File: config.mk
export PLATFORM = ihp-sg13g2
export DESIGN_NAME = axi_lite_multiport_arbiter
export DESIGN_NICKNAME = d
export VERILOG_FILES = /design/src/rtl/axi_lite_multiport_arbiter.sv
export SDC_FILE = /design/constraint.sdc
export NUM_CORES = 1
export LEC_CHECK = 0
export BUFFER_PORTS_ARGS = -buffer_cell sg13g2_buf_4
export CAP_MARGIN = 20
export CORE_MARGIN = 30
export CORE_UTILIZATION = 30
export CTS_CLUSTER_DIAMETER = 150
export DETAILED_ROUTE_END_ITERATION = 10
export SETUP_SLACK_MARGIN = 0.1
export SYNTH_ARGS = -nofsm -noshare
export SYNTH_HDL_FRONTEND = slang
export SYNTH_SLANG_ARGS = --single-unit
File: constraint.sdc
create_clock -name CLK -period 1.5 [get_ports CLK]
set_input_delay 0.3 -clock CLK [delete_from_list [all_inputs] [get_ports CLK]]
set_output_delay 0.3 -clock CLK [all_outputs]
set_load 0.005 [all_outputs]
File: src/rtl/axi_lite_multiport_arbiter.sv
// ---------------------------------------------------------------------------
// axi_lite_multiport_arbiter
//   Shares one AXI4-lite master port between N_PORTS requestors (fetch,
//   load/store, debug, DMA ...). Grants are fixed-priority (port 0 highest)
//   or round-robin, with a single outstanding transaction. A timeout guard
//   aborts any AXI phase that stalls for TIMEOUT_CYC cycles and answers the
//   requestor with response code 2'b11.
//
// Ports
//   CLK, RST            clock (rising edge), synchronous active-high reset
//   req_valid/ready     per-port request handshake (ready is one-hot or 0)
//   req_addr/is_write/  packed per-port request fields, port i in slice i
//   req_strb/req_wdata
//   rsp_valid/ready     per-port response handshake (valid is one-hot or 0)
//   rsp_rdata/rsp_resp  shared response data and AXI response code
//   M_AXI_*             AXI4-lite master channels AW, W, B, AR, R
// ---------------------------------------------------------------------------
module axi_lite_multiport_arbiter #(
  parameter int N_PORTS     = 2,
  parameter int ADDR_W      = 32,
  parameter int DATA_W      = 32,
  parameter int RR_MODE     = 1,
  parameter int TIMEOUT_CYC = 1023
) (
  input  logic                        CLK,
  input  logic                        RST,
  input  logic [N_PORTS-1:0]          req_valid,
  output logic [N_PORTS-1:0]          req_ready,
  input  logic [N_PORTS*ADDR_W-1:0]   req_addr,
  input  logic [N_PORTS-1:0]          req_is_write,
  input  logic [N_PORTS*DATA_W/8-1:0] req_strb,
  input  logic [N_PORTS*DATA_W-1:0]   req_wdata,
  output logic [N_PORTS-1:0]          rsp_valid,
  input  logic [N_PORTS-1:0]          rsp_ready,
  output logic [DATA_W-1:0]           rsp_rdata,
  output logic [1:0]                  rsp_resp,
  output logic [ADDR_W-1:0]           M_AXI_AWADDR,
  output logic [2:0]                  M_AXI_AWPROT,
  output logic                        M_AXI_AWVALID,
  input  logic                        M_AXI_AWREADY,
  output logic [DATA_W-1:0]           M_AXI_WDATA,
  output logic [DATA_W/8-1:0]         M_AXI_WSTRB,
  output logic                        M_AXI_WVALID,
  input  logic                        M_AXI_WREADY,
  input  logic [1:0]                  M_AXI_BRESP,
  input  logic                        M_AXI_BVALID,
  output logic                        M_AXI_BREADY,
  output logic [ADDR_W-1:0]           M_AXI_ARADDR,
  output logic [2:0]                  M_AXI_ARPROT,
  output logic                        M_AXI_ARVALID,
  input  logic                        M_AXI_ARREADY,
  input  logic [DATA_W-1:0]           M_AXI_RDATA,
  input  logic [1:0]                  M_AXI_RRESP,
  input  logic                        M_AXI_RVALID,
  output logic                        M_AXI_RREADY
);

  localparam int STRB_W = DATA_W / 8;
  localparam int PTR_W  = (N_PORTS > 1) ? $clog2(N_PORTS) : 1;
  localparam int TO_W   = (TIMEOUT_CYC > 0) ? $clog2(TIMEOUT_CYC + 1) : 1;

  typedef enum logic [2:0] {IDLE, WR_AW_W, WR_B, RD_AR, RD_R, RSP} state_t;

  state_t              state_reg, state_next;
  logic                aw_done_reg, aw_done_next;
  logic                w_done_reg, w_done_next;
  logic [TO_W-1:0]     cnt_reg, cnt_next;
  logic [PTR_W-1:0]    ptr_reg, ptr_next;
  logic [PTR_W-1:0]    gnt_reg;
  logic [ADDR_W-1:0]   addr_reg;
  logic [STRB_W-1:0]   strb_reg;
  logic [DATA_W-1:0]   wdata_reg;
  logic [DATA_W-1:0]   rsp_rdata_reg, rsp_rdata_next;
  logic [1:0]          rsp_resp_reg, rsp_resp_next;
  logic                accept;
  logic                timed_out;

  // Per-port views of the packed request buses.
  logic [ADDR_W-1:0] addr_arr  [N_PORTS];
  logic [STRB_W-1:0] strb_arr  [N_PORTS];
  logic [DATA_W-1:0] wdata_arr [N_PORTS];

  genvar gi;
  for (gi = 0; gi < N_PORTS; gi++) begin : g_unpack
    assign addr_arr[gi]  = req_addr[gi*ADDR_W +: ADDR_W];
    assign strb_arr[gi]  = req_strb[gi*STRB_W +: STRB_W];
    assign wdata_arr[gi] = req_wdata[gi*DATA_W +: DATA_W];
  end

  // Grant search over a doubled request vector: scanning positions
  // [base, base+N_PORTS) gives "first requester at or after base" with the
  // wrap-around handled without a modulo. Fixed priority uses base 0.
  logic [2*N_PORTS-1:0] req_dbl;
  logic                 grant_found;
  logic [PTR_W-1:0]     grant_idx;
  int                   base_int;

  assign req_dbl = {req_valid, req_valid};

  always_comb begin
    grant_found = 1'b0;
    grant_idx   = '0;
    base_int    = (RR_MODE != 0) ? int'(ptr_reg) : 0;
    for (int j = 0; j < 2*N_PORTS; j++) begin
      if (!grant_found && req_dbl[j] && (j >= base_int) && (j < base_int + N_PORTS)) begin
        grant_found = 1'b1;
        grant_idx   = (j >= N_PORTS) ? PTR_W'(j - N_PORTS) : PTR_W'(j);
      end
    end
  end

  assign timed_out = (TIMEOUT_CYC != 0) && (cnt_reg == TO_W'(TIMEOUT_CYC));

  // Next-state and handshake outputs.
  always_comb begin
    state_next     = state_reg;
    aw_done_next   = aw_done_reg;
    w_done_next    = w_done_reg;
    ptr_next       = ptr_reg;
    rsp_rdata_next = rsp_rdata_reg;
    rsp_resp_next  = rsp_resp_reg;
    cnt_next       = cnt_reg;
    accept         = 1'b0;
    req_ready      = '0;
    rsp_valid      = '0;
    M_AXI_AWVALID  = 1'b0;
    M_AXI_WVALID   = 1'b0;
    M_AXI_BREADY   = 1'b0;
    M_AXI_ARVALID  = 1'b0;
    M_AXI_RREADY   = 1'b0;

    case (state_reg)
      IDLE: begin
        if (grant_found) begin
          req_ready[grant_idx] = 1'b1;
          accept               = 1'b1;
          aw_done_next         = 1'b0;
          w_done_next          = 1'b0;
          state_next           = req_is_write[grant_idx] ? WR_AW_W : RD_AR;
          if (RR_MODE != 0)
            ptr_next = (int'(grant_idx) == N_PORTS - 1) ? '0 : grant_idx + PTR_W'(1);
        end
      end
      WR_AW_W: begin
        M_AXI_AWVALID = !aw_done_reg;
        M_AXI_WVALID  = !w_done_reg;
        if (M_AXI_AWVALID && M_AXI_AWREADY) aw_done_next = 1'b1;
        if (M_AXI_WVALID && M_AXI_WREADY)   w_done_next  = 1'b1;
        if (aw_done_next && w_done_next) begin
          state_next = WR_B;
        end else if (timed_out) begin
          state_next     = RSP;
          rsp_resp_next  = 2'b11;
          rsp_rdata_next = '0;
        end
      end
      WR_B: begin
        M_AXI_BREADY = 1'b1;
        if (M_AXI_BVALID) begin
          state_next     = RSP;
          rsp_resp_next  = M_AXI_BRESP;
          rsp_rdata_next = '0;
        end else if (timed_out) begin
          state_next     = RSP;
          rsp_resp_next  = 2'b11;
          rsp_rdata_next = '0;
        end
      end
      RD_AR: begin
        M_AXI_ARVALID = 1'b1;
        if (M_AXI_ARREADY) begin
          state_next = RD_R;
        end else if (timed_out) begin
          state_next     = RSP;
          rsp_resp_next  = 2'b11;
          rsp_rdata_next = '0;
        end
      end
      RD_R: begin
        M_AXI_RREADY = 1'b1;
        if (M_AXI_RVALID) begin
          state_next     = RSP;
          rsp_resp_next  = M_AXI_RRESP;
          rsp_rdata_next = M_AXI_RDATA;
        end else if (timed_out) begin
          state_next     = RSP;
          rsp_resp_next  = 2'b11;
          rsp_rdata_next = '0;
        end
      end
      RSP: begin
        rsp_valid[gnt_reg] = 1'b1;
        if (rsp_ready[gnt_reg]) state_next = IDLE;
      end
      default: state_next = IDLE;
    endcase

    // The guard counts only while waiting on the bus and restarts on every
    // state change, so each AXI phase gets its own full budget.
    if (state_next != state_reg) begin
      cnt_next = '0;
    end else if ((TIMEOUT_CYC != 0) &&
                 (state_reg == WR_AW_W || state_reg == WR_B ||
                  state_reg == RD_AR   || state_reg == RD_R)) begin
      cnt_next = cnt_reg + TO_W'(1);
    end
  end

  always_ff @(posedge CLK) begin
    if (RST) begin
      state_reg     <= IDLE;
      aw_done_reg   <= 1'b0;
      w_done_reg    <= 1'b0;
      cnt_reg       <= '0;
      ptr_reg       <= '0;
      gnt_reg       <= '0;
      addr_reg      <= '0;
      strb_reg      <= '0;
      wdata_reg     <= '0;
      rsp_rdata_reg <= '0;
      rsp_resp_reg  <= '0;
    end else begin
      state_reg     <= state_next;
      aw_done_reg   <= aw_done_next;
      w_done_reg    <= w_done_next;
      cnt_reg       <= cnt_next;
      ptr_reg       <= ptr_next;
      rsp_rdata_reg <= rsp_rdata_next;
      rsp_resp_reg  <= rsp_resp_next;
      if (accept) begin
        gnt_reg   <= grant_idx;
        addr_reg  <= addr_arr[grant_idx];
        strb_reg  <= strb_arr[grant_idx];
        wdata_reg <= wdata_arr[grant_idx];
      end
    end
  end

  assign rsp_rdata    = rsp_rdata_reg;
  assign rsp_resp     = rsp_resp_reg;
  assign M_AXI_AWADDR = addr_reg;
  assign M_AXI_ARADDR = addr_reg;
  assign M_AXI_WDATA  = wdata_reg;
  assign M_AXI_WSTRB  = strb_reg;
  assign M_AXI_AWPROT = 3'b000;
  assign M_AXI_ARPROT = 3'b000;

endmodule

File: ihp-sg13g2_excerpts/config.mk
# From ihp-sg13g2/config.mk (excerpt)
# The design's config.mk overrides what is set with ?=.
export DONT_USE_CELLS += \
sg13g2_lgcp_1 \
sg13g2_sighold \
sg13g2_slgcp_1 \
sg13g2_dfrbp_2
export IO_PLACER_V ?= Metal2
export IO_PLACER_H ?= Metal3
export CORE_MARGIN ?= 17.5
export PLACE_DENSITY ?= 0.65
export MIN_ROUTING_LAYER    ?= Metal2
export MAX_ROUTING_LAYER    ?= Metal5
File: ihp-sg13g2_excerpts/tech.lef
# From ihp-sg13g2/lef/sg13g2_tech.lef (excerpt)
LAYER Metal1
  TYPE ROUTING ;
  DIRECTION HORIZONTAL ;
  PITCH 0.42 ;
  WIDTH 0.16 ;
END Metal1
LAYER Metal2
  TYPE ROUTING ;
  DIRECTION VERTICAL ;
  PITCH 0.48 ;
  WIDTH 0.20 ;
END Metal2
LAYER Metal3
  TYPE ROUTING ;
  DIRECTION HORIZONTAL ;
  PITCH 0.42 ;
  WIDTH 0.20 ;
END Metal3
LAYER Metal4
  TYPE ROUTING ;
  DIRECTION VERTICAL ;
  PITCH 0.48 ;
  WIDTH 0.20 ;
END Metal4
LAYER Metal5
  TYPE ROUTING ;
  DIRECTION HORIZONTAL ;
  PITCH 0.42 ;
  WIDTH 0.20 ;
END Metal5
# From ihp-sg13g2/lef/sg13g2_stdcell.lef (excerpt)
SITE CoreSite
  CLASS CORE ;
  SIZE 0.48 BY 3.78 ;
END CoreSite
File: ihp-sg13g2_excerpts/setRC.tcl
# From ihp-sg13g2/setRC.tcl (excerpt)
# Resistance in kohm and capacitance in pF, per um of wire. Final timing uses extracted values instead.
set_layer_rc -layer Metal2 -resistance 2.53519E-03 -capacitance 1.69121E-04
set_layer_rc -layer Metal3 -resistance 1.54329E-03 -capacitance 1.82832E-04
set_layer_rc -layer Metal4 -resistance 6.31424E-04 -capacitance 1.66454E-04
set_layer_rc -layer Metal5 -resistance 6.84051E-04 -capacitance 8.57431E-05
set_wire_rc -signal -resistance 2.07259E-03 -capacitance 1.73072E-04
set_wire_rc -clock -resistance 2.48603E-03 -capacitance 1.44812E-04
File: ihp-sg13g2_excerpts/cells.lib
/* Excerpt of the cell library that the flow read, with its values unchanged. It holds, for a
   selection of cell families, the type with the most total area after synthesis (run 1). Some cells
   of the worst setup path after synthesis (run 1) are included. Some of that path's arcs have their
   delay table, with only the index points near the path's slews and loads. Everything else is left
   out. */
/* ihp-sg13g2/lib/sg13g2_stdcell_typ_1p20V_25C.lib */
library (sg13g2_stdcell_typ_1p20V_25C) {
  delay_model : table_lookup;
  capacitive_load_unit (1,pf);
  leakage_power_unit : "1pW";
  time_unit : "1ns";
  voltage_unit : "1V";
  nom_temperature : 25;
  nom_voltage : 1.2;
  operating_conditions (sg13g2_stdcell_typ_1p20V_25C) {
    process : 1;
    temperature : 25;
    voltage : 1.2;
  }
  lu_table_template (TIMING_DELAY_7x7ds1) {
    variable_1 : input_net_transition;
    variable_2 : total_output_net_capacitance;
  }
  cell (sg13g2_a22oi_1) {
    area : 10.8486;
    cell_leakage_power : 138.865;
    pin (Y) {
      direction : "output";
      function : "!((A1*A2)+(B1*B2))";
    }
    pin (A1) {
      direction : "input";
      capacitance : 0.00310361;
      rise_capacitance : 0.00308057;
      fall_capacitance : 0.00312665;
    }
    pin (A2) {
      direction : "input";
      capacitance : 0.00309569;
      rise_capacitance : 0.00314706;
      fall_capacitance : 0.00304433;
    }
    pin (B1) {
      direction : "input";
      capacitance : 0.00303787;
      rise_capacitance : 0.00317505;
      fall_capacitance : 0.0029007;
    }
    pin (B2) {
      direction : "input";
      capacitance : 0.00301539;
      rise_capacitance : 0.00307879;
      fall_capacitance : 0.002952;
    }
  }
  cell (sg13g2_and4_1) {
    area : 14.5152;
    pin (X) {
      direction : "output";
      function : "(A*B*C*D)";
      timing () {
        related_pin : "B";
        timing_sense : positive_unate;
        timing_type : combinational;
        cell_rise (TIMING_DELAY_7x7ds1) {
          index_1 ("0.0186, 0.0966, 0.174");
          index_2 ("0.001, 0.0234, 0.039");
          values ( \
            "0.127583, 0.210797, 0.255763", \
            "0.157046, 0.240545, 0.285983", \
            "0.18056, 0.26552, 0.311143" \
          );
        }
      }
    }
    pin (A) {
      direction : "input";
      capacitance : 0.00236977;
      rise_capacitance : 0.0023564;
      fall_capacitance : 0.00238314;
    }
    pin (B) {
      direction : "input";
      capacitance : 0.00249579;
      rise_capacitance : 0.00253026;
      fall_capacitance : 0.00246131;
    }
    pin (C) {
      direction : "input";
      capacitance : 0.00249119;
      rise_capacitance : 0.00253497;
      fall_capacitance : 0.00244741;
    }
    pin (D) {
      direction : "input";
      capacitance : 0.00249915;
      rise_capacitance : 0.00255237;
      fall_capacitance : 0.00244592;
    }
  }
  cell (sg13g2_buf_1) {
    area : 7.2576;
    cell_leakage_power : 110.317;
    pin (X) {
      direction : "output";
      function : "A";
    }
    pin (A) {
      direction : "input";
      capacitance : 0.00226339;
      rise_capacitance : 0.00229273;
      fall_capacitance : 0.00223405;
    }
  }
  cell (sg13g2_buf_8) {
    area : 23.5872;
    pin (X) {
      direction : "output";
      function : "A";
      timing () {
        related_pin : "A";
        timing_sense : positive_unate;
        timing_type : combinational;
        cell_fall (TIMING_DELAY_7x7ds1) {
          index_1 ("0.0966, 0.174, 0.3294");
          index_2 ("0.001, 0.1872, 0.312");
          values ( \
            "0.100198, 0.166951, 0.202729", \
            "0.124937, 0.193854, 0.229647", \
            "0.160674, 0.234479, 0.270332" \
          );
        }
      }
    }
    pin (A) {
      direction : "input";
      capacitance : 0.00856578;
      rise_capacitance : 0.00870885;
      fall_capacitance : 0.00842272;
    }
  }
  cell (sg13g2_dfrbpq_1) {
    area : 48.9888;
    cell_leakage_power : 510.516;
    pin (Q) {
      direction : "output";
      function : "IQ";
    }
    pin (CLK) {
      direction : "input";
      capacitance : 0.00276968;
      rise_capacitance : 0.00296935;
      fall_capacitance : 0.00253673;
    }
    pin (D) {
      direction : "input";
      capacitance : 0.00141962;
      rise_capacitance : 0.00140953;
      fall_capacitance : 0.00142972;
    }
    pin (RESET_B) {
      direction : "input";
      capacitance : 0.00508666;
      rise_capacitance : 0.00509659;
      fall_capacitance : 0.00507838;
    }
    ff (IQ,IQN) {
      clear : "RESET_B'";
      clocked_on : "CLK";
      next_state : "D";
    }
  }
  cell (sg13g2_nand2_1) {
    area : 7.2576;
    cell_leakage_power : 81.2456;
    pin (Y) {
      direction : "output";
      function : "!(A*B)";
    }
    pin (A) {
      direction : "input";
      capacitance : 0.00288593;
      rise_capacitance : 0.00292764;
      fall_capacitance : 0.00284422;
    }
    pin (B) {
      direction : "input";
      capacitance : 0.00297812;
      rise_capacitance : 0.00309603;
      fall_capacitance : 0.0028602;
    }
  }
  cell (sg13g2_nand4_1) {
    area : 10.8864;
    pin (Y) {
      direction : "output";
      function : "!(A*B*C*D)";
      timing () {
        related_pin : "D";
        timing_sense : negative_unate;
        timing_type : combinational;
        cell_fall (TIMING_DELAY_7x7ds1) {
          index_1 ("0.0186, 0.0966, 0.174");
          index_2 ("0.001, 0.0234");
          values ( \
            "0.0829563, 0.26089", \
            "0.108794, 0.289985", \
            "0.1265, 0.313436" \
          );
        }
      }
    }
    pin (A) {
      direction : "input";
      capacitance : 0.00287103;
      rise_capacitance : 0.00290247;
      fall_capacitance : 0.00283958;
    }
    pin (B) {
      direction : "input";
      capacitance : 0.00301034;
      rise_capacitance : 0.00310698;
      fall_capacitance : 0.00291369;
    }
    pin (C) {
      direction : "input";
      capacitance : 0.00302907;
      rise_capacitance : 0.00313842;
      fall_capacitance : 0.00291972;
    }
    pin (D) {
      direction : "input";
      capacitance : 0.00299934;
      rise_capacitance : 0.00312127;
      fall_capacitance : 0.00287742;
    }
  }
  cell (sg13g2_nor2_2) {
    area : 10.8864;
    pin (Y) {
      direction : "output";
      function : "!(A+B)";
      timing () {
        related_pin : "A";
        timing_sense : negative_unate;
        timing_type : combinational;
        cell_rise (TIMING_DELAY_7x7ds1) {
          index_1 ("0.0186, 0.0966");
          index_2 ("0.001, 0.0234, 0.039");
          values ( \
            "0.0393946, 0.106203, 0.15156", \
            "0.0627281, 0.136898, 0.183051" \
          );
        }
      }
    }
    pin (A) {
      direction : "input";
      capacitance : 0.00580332;
      rise_capacitance : 0.0057576;
      fall_capacitance : 0.00584904;
    }
    pin (B) {
      direction : "input";
      capacitance : 0.00560432;
      rise_capacitance : 0.00575112;
      fall_capacitance : 0.00545751;
    }
  }
}
Word level (Yosys, flattened, before mapping)

Cells that the tools add are included.

Logic and storage cells: 126
Input bits: 185
Bits in registers: 119

Reduce and logical (&&, ||, !) cells: 28
Equal/unequal tests: 10
Muxes and demuxes: 63
Magnitude comparators: 10
Add/subtract/negate cells: 3
Bitwise gates (word level): 1

Operators by type and width:

| kind                  | number |
|---|---|
| $mux 32               | 11 |
| $pmux 32 s4           | 1 |
| $lt 1x32->1 const A   | 1 |
| $lt 2x32->1 const A   | 1 |
| $lt 3x32->1 const A   | 1 |
| $mux 1                | 26 |
| $mux 3                | 7 |
| $mux 2                | 9 |
| $pmux 3 s6            | 1 |
| $logic_and 1x1->1     | 13 |
| $mux 4                | 3 |
| $add 10x1->10 const B | 1 |
| $eq 10x10->1 const B  | 1 |
| $pmux 2 s4            | 1 |
| $eq 3x2->1 const B    | 2 |
| $eq 3x3->1 const B    | 2 |
| $ne 2x2->1 const B    | 3 |
| $logic_not 1->1       | 5 |
| $lt 1x2->1 const B    | 2 |
| $pmux 1 s2            | 2 |
| $reduce_and 2->1      | 2 |
| $reduce_bool 4->1     | 1 |
| $add 1x2->3 const B   | 1 |
| $eq 3x1->1 const B    | 1 |
| 13 further kinds      | 17 |

Longest topological paths before layout

Gate-level depths: netlist (run 1).

Word-level depth: 23
Mapped depth: 9
Mapped depth without buffers: 6

Least setup slack after synthesis (run 1)

Ideal clock, no wire load.

Kind: input to register
From: input port req_valid[1]
To: register cnt_reg[9]
Arrival time: 1.085 ns
Slack: 0.295 ns
Path buffers: 2
Setup time: 0.120 ns
Stages: 8
Path through: nand2_1 -> and3_2 -> buf_4 -> a22oi_1 -> and4_1 -> nand4_1 -> buf_8 -> nor2_2

Cells in the longest elaborated chain, start to end: 18
Elaborated cells between the ends (all ways): 21

Ends and longest elaborated chain:

| item                                       | line | source |
|---|---|---|
| from (decl)                                | 27   | `input logic [N_PORTS-1:0] req_valid,` |
| $logic_and 1x1->1 (2 in series)            | 105  | `if (!grant_found && req_dbl[j] && (j >= base_int) && (j < base_int + N_PORTS)) begin` |
| $mux 1                                     | 105  |  |
| $logic_not 1->1                            | 105  |  |
| $logic_and 1x1->1 (2 in series)            | 105  |  |
| $mux 1                                     | 105  |  |
| $logic_not 1->1                            | 105  |  |
| $logic_and 1x1->1 (2 in series)            | 105  |  |
| $mux 1                                     | 105  |  |
| $mux 1 (implied by the code) (2 in series) | 139  | `state_next = req_is_write[grant_idx] ? WR_AW_W : RD_AR;` |
| $mux 2                                     | 139  |  |
| $mux 3 *                                   | 134  | `if (grant_found) begin` |
| $pmux 3 s6 *                               | 132  | `case (state_reg)` |
| $ne 3x3->1 *                               | 200  | `if (state_next != state_reg) begin` |
| $reduce_or 2->1 (no line) *                | --   |  |
| to (signal assigned)                       | 226  | `cnt_reg <= cnt_next;` |
| to (decl)                                  | 67   | `logic [TO_W-1:0] cnt_reg, cnt_next;` |

Every way passes the cells marked *; elsewhere a longest branch is shown, timed or not. The select of a mux whose other input is x is not followed.
A chain may end at the register's enable or synchronous reset.

Worst setup path after layout (run 1)

From: register state_reg[2]
To: register cnt_reg[7]

Cells in the longest elaborated chain, start to end: 5
Elaborated cells between the ends (all ways): 19

Ends and longest elaborated chain:

| item                             | line | source |
|---|---|---|
| from (decl)                      | 64   | `state_t state_reg, state_next;` |
| from (signal assigned)           | 223  | `state_reg <= state_next;` |
| $mux 3                           | --   |  |
| $mux 3, on equally long branches | --   |  |
| $pmux 3 s6                       | 132  |  |
| $ne 3x3->1                       | 200  |  |
| $reduce_or 2->1 (no line)        | --   |  |

Several ways; a longest one is shown, not always the timed one.

Use of the excerpt's cells after synthesis (run 1)

Cells by type:

| cell                          | number | area (um^2) |
|---|---|---|
| dfrbpq_1                      | 119    | 5,829.7 |
| a22oi_1                       | 74     | 802.8 |
| nand2_1                       | 106    | 769.3 |
| buf_1                         | 65     | 471.7 |
| buf_8                         | 9      | 212.3 |
| nor2_2                        | 14     | 152.4 |
| nand4_1                       | 4      | 43.5 |
| and4_1                        | 1      | 14.5 |
| types not in the excerpt (29) | 240    | 2,211.8 |
| all cells                     | 632    | 10,508.0 |

Worst setup path after synthesis (run 1), arc by arc

Ideal clock, no wire load.

Kind: input to register
Input arrival: 0.3000 ns

Arcs:

| cell    | timing arc | transitions | input transition (ns) | load capacitance (pF) | cell delay (ns) |
|---|---|---|---|---|---|
| nand2_1 | B->Y       | rise->fall  | 0.0000                | 0.0025                | 0.0351 |
| and3_2  | C->X       | fall->fall  | 0.0319                | 0.0036                | 0.0927 |
| buf_4   | A->X       | fall->fall  | 0.0237                | 0.0207                | 0.0786 |
| a22oi_1 | A2->Y      | fall->rise  | 0.0309                | 0.0051                | 0.0900 |
| and4_1  | B->X       | rise->rise  | 0.0836                | 0.0031                | 0.1600 |
| nand4_1 | D->Y       | rise->fall  | 0.0407                | 0.0084                | 0.1495 |
| buf_8   | A->X       | fall->fall  | 0.1296                | 0.0581                | 0.1315 |
| nor2_2  | A->Y       | fall->rise  | 0.0406                | 0.0014                | 0.0472 |

Arrival time: 1.0847 ns
Data required time: 1.3799 ns
Slack: 0.2953 ns

==> results of run 1 <==
layout make-up:
class                      instances  area, µm²
clock buffer                      49       1500
clock inverter                     9       49.0
fill                            2013      16600
inverter                          37        203
multi-input combinational        390       3680
sequential                       119       5840
tie                              125        907
timing repair buffer             433       5760
report_power, final:
group          total (mW)  switching, mW  internal, mW
clock network        4.42           1.25          3.17
registers            4.92          0.162          4.75
logic                2.10          0.956          1.14
worst register-to-register path, stage by stage (launching register included):
cell      delay, ns
dfrbpq_2       0.20
buf_2          0.12
nand2b_2       0.13
nor2_2         0.07
buf_1          0.07
buf_1          0.06
a221oi_1       0.14
a21o_1         0.13
nand4_1        0.14
buf_4          0.15
nor2_2         0.06
layout by cell type (no fill, tap or decap), types with 4 or more instances in the layout:
cell	netlist	routed
a21oi_1	80	80
a22oi_1	74	74
and2_1	5	5
buf_1	65	76
buf_16	1	17
buf_2	8	16
buf_4	1	331
buf_8	9	42
dfrbpq_1	119	116
inv_1	37	45
nand2_1	106	106
nand2b_1	5	5
nand3_1	9	9
nand4_1	4	4
nor2_1	13	13
nor2_2	14	14
nor3_2	2	6
o21ai_1	38	38
tiehi	1	119
tielo	1	6
xnor2_1	4	4
xor2_1	7	7
through the flow:
step | util | worst slack, ns | instance area, µm² | cells | hold slack [ns]
2_1_floorplan | - | 0.295 | 11400 | 755 | 0.272
3_3_place_gp | 0.462 | 0.0550 | 16000 | 1078 | 0.284
3_5_place_dp | 0.462 | 0.0333 | 16000 | 1079 | 0.288
4_1_cts | 0.512 | 0.0829 | 17700 | 1148 | 0.0644
5_1_grt | 0.519 | 0.0256 | 17900 | 1162 | 0.0588
6_report | 0.519 | 0.0991 | 17900 | 1162 | 0.0895
layer usage:
layer   up-vias  wire length (µm)  track usage
Metal4        0               390    0.0000705
Metal2     2747             17400        0.168
Metal5        -                 0            0
Metal1     3157                 -            -
Metal3       61             18700        0.142
path summary, 6_finish.rpt:
| check | startpoint | endpoint | slack [ns] | depth (start not counted) |
|---|---|---|---|---|
| max | state_reg[2]$_SDFF_PP0_ | cnt_reg[7]$_SDFFE_PP0P_ | 0.1 | 10 |
| max reg2reg | state_reg[2]$_SDFF_PP0_ | cnt_reg[7]$_SDFFE_PP0P_ | 0.1 | 10 |
| min | M_AXI_RDATA[3] | rsp_rdata[3]$_SDFFE_PP0P_ | 0.09 | 3 |
| min reg2reg | rsp_resp[0]$_SDFFE_PP0P_ | rsp_resp[0]$_SDFFE_PP0P_ | 0.29 | 2 |
kinds of logic after synthesis:
logic type	share of synthesized area
buffers and inverters	0.0969
AO/OA/AOI/OAI	0.185
multiplexers	0.00173
XOR/XNOR	0.0152
AND/OR/NAND/NOR	0.145
flip-flops	0.555
other	0.00138
Yosys cell counts, drive strengths merged:
library cell / count / area share
tielo: 1 / 0.00069
dfrbpq: 119 / 0.55
a221oi: 1 / 0.0014
or3: 1 / 0.0012
xor2: 7 / 0.0097
mux2: 1 / 0.0017
tiehi: 1 / 0.00069
nand2: 106 / 0.073
and2: 5 / 0.0043
a21oi: 81 / 0.070
buf: 84 / 0.078
nand4: 4 / 0.0041
nor3: 8 / 0.0083
a21o: 3 / 0.0036
xnor2: 4 / 0.0055
nand3: 9 / 0.0078
or2: 2 / 0.0017
nand2b: 8 / 0.0085
and3: 3 / 0.0036
and4: 2 / 0.0029
nor2: 27 / 0.023
inv: 37 / 0.019
nor2b: 4 / 0.0038
nand3b: 2 / 0.0024
o21ai: 38 / 0.033
a22oi: 74 / 0.076
repair_timing:
item,in CTS,in global routing
pin swaps,5,7
setup buffers,11,14
resized for setup,15,23
setup endpoints to repair,18,80
hold buffers,0,0
==> run summary, run 1 <==
LEAKAGE -> 1190 nW
CTS tree -> done
cells after synthesis -> 632
vias post-DR -> 5965
post-synth cell types -> 37
# Taps -> 0
Final Routed Wirelength -> 36500 µm
Slew headroom -> 0.919
# IOs -> 334
area grow syn2layout -> 70.6%
CP endpoint kind -> flip-flop
flops & latches, synth -> 119
CP bufs+invs -> 4
Crit Path Max Fanout -> 8
Port Buffers -> 327
Final Hold Fails -> 0
Clock Pin Slew Worst Setup and Hold Paths -> 0.02 ns
first-pass GRT wire length -> 51300 µm
CP max stage cell -> dfrbpq_2
worst path cell trace -> buf_2 > nand2b_2 > nor2_2 > buf_1 > buf_1 > a221oi_1 > a21o_1 > nand4_1 > buf_4 > nor2_2
Detail Route Antenna Nets -> 0
Bufs on Longest Clock Path -> 3
Nets -> 1340
DP HPWL -> 30800 µm
fmax -> 714 MHz
Routability Congestion -> 0.635
largest net degree at the start of global routing -> 17
Total GRT Usage -> 0.0772
slowest cell delay on critical path -> 0.20 ns
Initial Util -> 0.304
Cell Area, Synth -> 0.0105 mm²
initial DRC count -> 332
clock latency on the worst-skew pair -> 0.37 ns
Max Cap Viol -> 0
Mean Syn Cell Area -> 16.6 µm²
vias in the first global route -> 6449
pwr dens -> 637 mW/mm²
Worst Hold Class -> input pin to flip-flop
sequential element share of the synthesized area -> 0.555
Core ar. -> 0.0346 mm²
final setup vio count -> 0
Power Total -> 11.4 mW
CP required -> 1.75 ns
GRT Residual Overflow -> 0
Clock Tree Root -> buf_8
CP top delay family -> buffers and inverters
share of cells above drive strength 1 -> 0.376
yosys warns -> 1
drt pass-1 iters -> 4
initial antenna violation count -> 0
crit path kind -> flip-flop to flip-flop
Layout Skew -> 0.00527 ns
final number of max-transition violations -> 0
H-tree Lvls -> 5
CP Data Arrival Time -> 1.65 ns
Max VDD drop -> 0.00924 V
fin crit share -> 0.934
RSZ-0062 raised after global routing -> true
Ant. Diodes -> 0
Die Area -> 0.0611 mm²
Clock Sinks -> 119
Die Y -> 247 µm
Routed WL per cell -> 31.4 µm
failing checks -> max-fanout violations
Cell Rows -> 49
status -> complete, but fails checks
die width -> 247 µm
CP startpoint kind -> flip-flop
CTS buffer count -> 49
worst slew pin tran -> 0.204 ns
max-fanout violation count -> 1
DR DRC count -> 0
Fin Setup TNS -> 0 ns
min Tclk post-route -> 1.40 ns
Vias/cell -> 5.13
No activity file was read; power rests on OpenSTA's default activity.
==> run 2, diff against run 1 <==
--- a/config.mk
+++ b/config.mk
@@ -11,7 +11,9 @@
 export CORE_UTILIZATION = 30
 export CTS_CLUSTER_DIAMETER = 150
 export DETAILED_ROUTE_END_ITERATION = 10
+export PLACE_DENSITY_LB_ADDON = 0.2
 export SETUP_SLACK_MARGIN = 0.1
 export SYNTH_ARGS = -nofsm -noshare
 export SYNTH_HDL_FRONTEND = slang
 export SYNTH_SLANG_ARGS = --single-unit
+export TNS_END_PERCENT = 5
==> run 2 against run 1 <==
Against the previous run:
- the run still ends with max-fanout violations unresolved
- clock power hardly changed
- sequential power hardly changed
- non-clock buffer count is 27 higher
- worst hold slack better by 0.0035 ns
- utilization is 1.2 points higher
- critical path depth is 4 lower
- sequential share of layout area is 0.77 points lower
- die area stayed put
- global-route usage is 0.053 points lower
- wire length is 1.7% lower
- sequential cell count stayed put
- critical path type is now flip-flop to output pin
- largest power group unchanged
==> run summary, run 2 (synthesis results as in run 1) <==
status -> complete, but fails checks
failing checks -> max-fanout violations
Die Y -> 247 µm
LEAKAGE -> 1170 nW
Min Hold Slack -> 0.0931 ns
r2r setup slk -> 0.11 ns
Port Buffers -> 327
CP Data Arrival Time -> 1.19 ns
fin crit share -> 0.992
Setup Slack @ Placement -> -0.139 ns
# IOs -> 334
Multi-input gate area -> 0.00370 mm²
GRT Residual Overflow -> 0
initial DRC count -> 205
fillcell total -> 1992
dpl cell area -> 0.0162 mm²
WL Metal3 -> 18400 µm
Cell Rows -> 49
R2R depth -> 9
fmax -> 672 MHz
largest net degree at the start of global routing -> 17
worst reg2reg path endpoint -> M_AXI_ARADDR[11]$_SDFFE_PP0P_
Core ar. -> 0.0346 mm²
vias post-DR -> 5854
most frequent cells in the layout -> buf_4, tiehi, dfrbpq_1
area grow syn2layout -> 74.7%
RSZ-0062 raised after global routing -> true
Vias/cell -> 4.92
Clock Tree Root -> buf_8
Bufs on Longest Clock Path -> 3
Worst Hold Class -> input pin to flip-flop
FF-to-FF Start -> state_reg[0]$_SDFF_PP0_
Layout Skew -> 0.00207 ns
CTS buffer count -> 49
pwr dens -> 630 mW/mm²
min Tclk post-route -> 1.49 ns
first-pass GRT wire length -> 50700 µm
final number of max-transition violations -> 0
Detail Route Antenna Nets -> 0
DR DRC count -> 0
Worst Hold Path Cells -> 3
fin area -> 0.0184 mm²
# Taps -> 0
share of cells above drive strength 1 -> 0.389
Clock Pin Slew Worst Setup and Hold Paths -> 0.02 ns
commonest non-fill, non-tap cell in the layout -> buf_4
Clock Sinks -> 119
Final Routed Wirelength -> 35900 µm
Nets -> 1367
fin util -> 0.531
CP startpoint kind -> flip-flop
min-delay src -> M_AXI_RDATA[15]
DP HPWL -> 30500 µm
Die Area -> 0.0611 mm²
initial antenna violation count -> 0
Routed WL per cell -> 30.2 µm
Max VDD drop -> 0.0121 V
CTS tree -> done
final setup vio count -> 0
Metal4 wire length -> 134 µm
Routability Congestion -> 0.618
Sequential Area -> 0.00583 mm²
final worst slack -> 0.0122 ns
max-fanout violation count -> 1
Final Hold Fails -> 0
clock latency on the worst-skew pair -> 0.36 ns
Slew headroom -> 0.895
H-tree Lvls -> 5
CP endpoint kind -> output pin
drt pass-1 iters -> 4
die width -> 247 µm
Fin Setup TNS -> 0 ns
Total GRT Usage -> 0.0767
Metal2 wire length -> 17300 µm
Max Cap Viol -> 0
Crit Path Max Fanout -> 4
Initial Util -> 0.304
crit path kind -> flip-flop to output pin
vias in the first global route -> 6494
worst slew pin tran -> 0.264 ns
Worst Hold End -> rsp_rdata[15]$_SDFFE_PP0P_
Ant. Diodes -> 0
CP required -> 1.20 ns
==> run 2: cell count changes in the layout (fill, tap and decap cells not counted), sizes merged <==
cell  change
buf      +27
==> run 2: layer usage <==
metal | track usage | share of wire
Metal3 | 0.142 | 0.51
Metal5 | 0 | 0
Metal2 | 0.167 | 0.48
Metal4 | 0 | 0.0037
==> run 2: worst max-delay path by stage <==
stage	startpoint	to	slack, ns	cells after the start
global placement	req_valid[1]	M_AXI_WDATA[7]$_SDFFE_PP0P_	-0.14	9
floorplan	req_valid[1]	cnt_reg[9]$_SDFFE_PP0P_	0.30	8
finish	state_reg[0]$_SDFF_PP0_	req_ready[1]	0.01	6
detailed placement	req_valid[1]	M_AXI_WDATA[9]$_SDFFE_PP0P_	-0.14	9
global route	state_reg[0]$_SDFF_PP0_	req_ready[1]	-0.06	6
CTS	state_reg[2]$_SDFF_PP0_	req_ready[1]	-0.02	6
==> run 2: worst max-delay path: stages (launching register included) <==
cell      delay [ns]
dfrbpq_2        0.18
nor3_2          0.16
and3_1          0.20
buf_8           0.09
buf_16          0.07
buf_16          0.06
buf_8           0.06
==> run 2: final cells by class <==
type | instances | share of cell area
clock buffer | 49 | 0.0819
sequential | 119 | 0.318
multi-input combinational | 390 | 0.201
tie | 125 | 0.0494
timing repair buffer | 460 | 0.336
clock inverter | 9 | 0.00267
inverter | 37 | 0.0110
==> run 2: metrics by stage <==
| step | std cells | power, mW |
|---|---|---|
| after floorplan | 755 | 5.76 |
| final | 1189 | 11.6 |
| after global routing | 1189 | 12.0 |
| after detailed placement | 1110 | 6.91 |
| after CTS | 1178 | 11.6 |
| after global placement | 1110 | 6.90 |
==> run 2: power breakdown <==
part           total, mW  switching, mW  internal (mW)
Clock               4.43           1.25           3.17
Sequential          4.91          0.159           4.75
Combinational       2.23          0.969           1.26
==> run 2: what timing repair did <==
| action | CTS | global route |
|---|---|---|
| endpoints found under the setup margin | 74 | 102 |
| hold buffers | 0 | 0 |
| gates resized for setup | 50 | 36 |
| setup buffers | 10 | 11 |
| pin swaps | 4 | 12 |
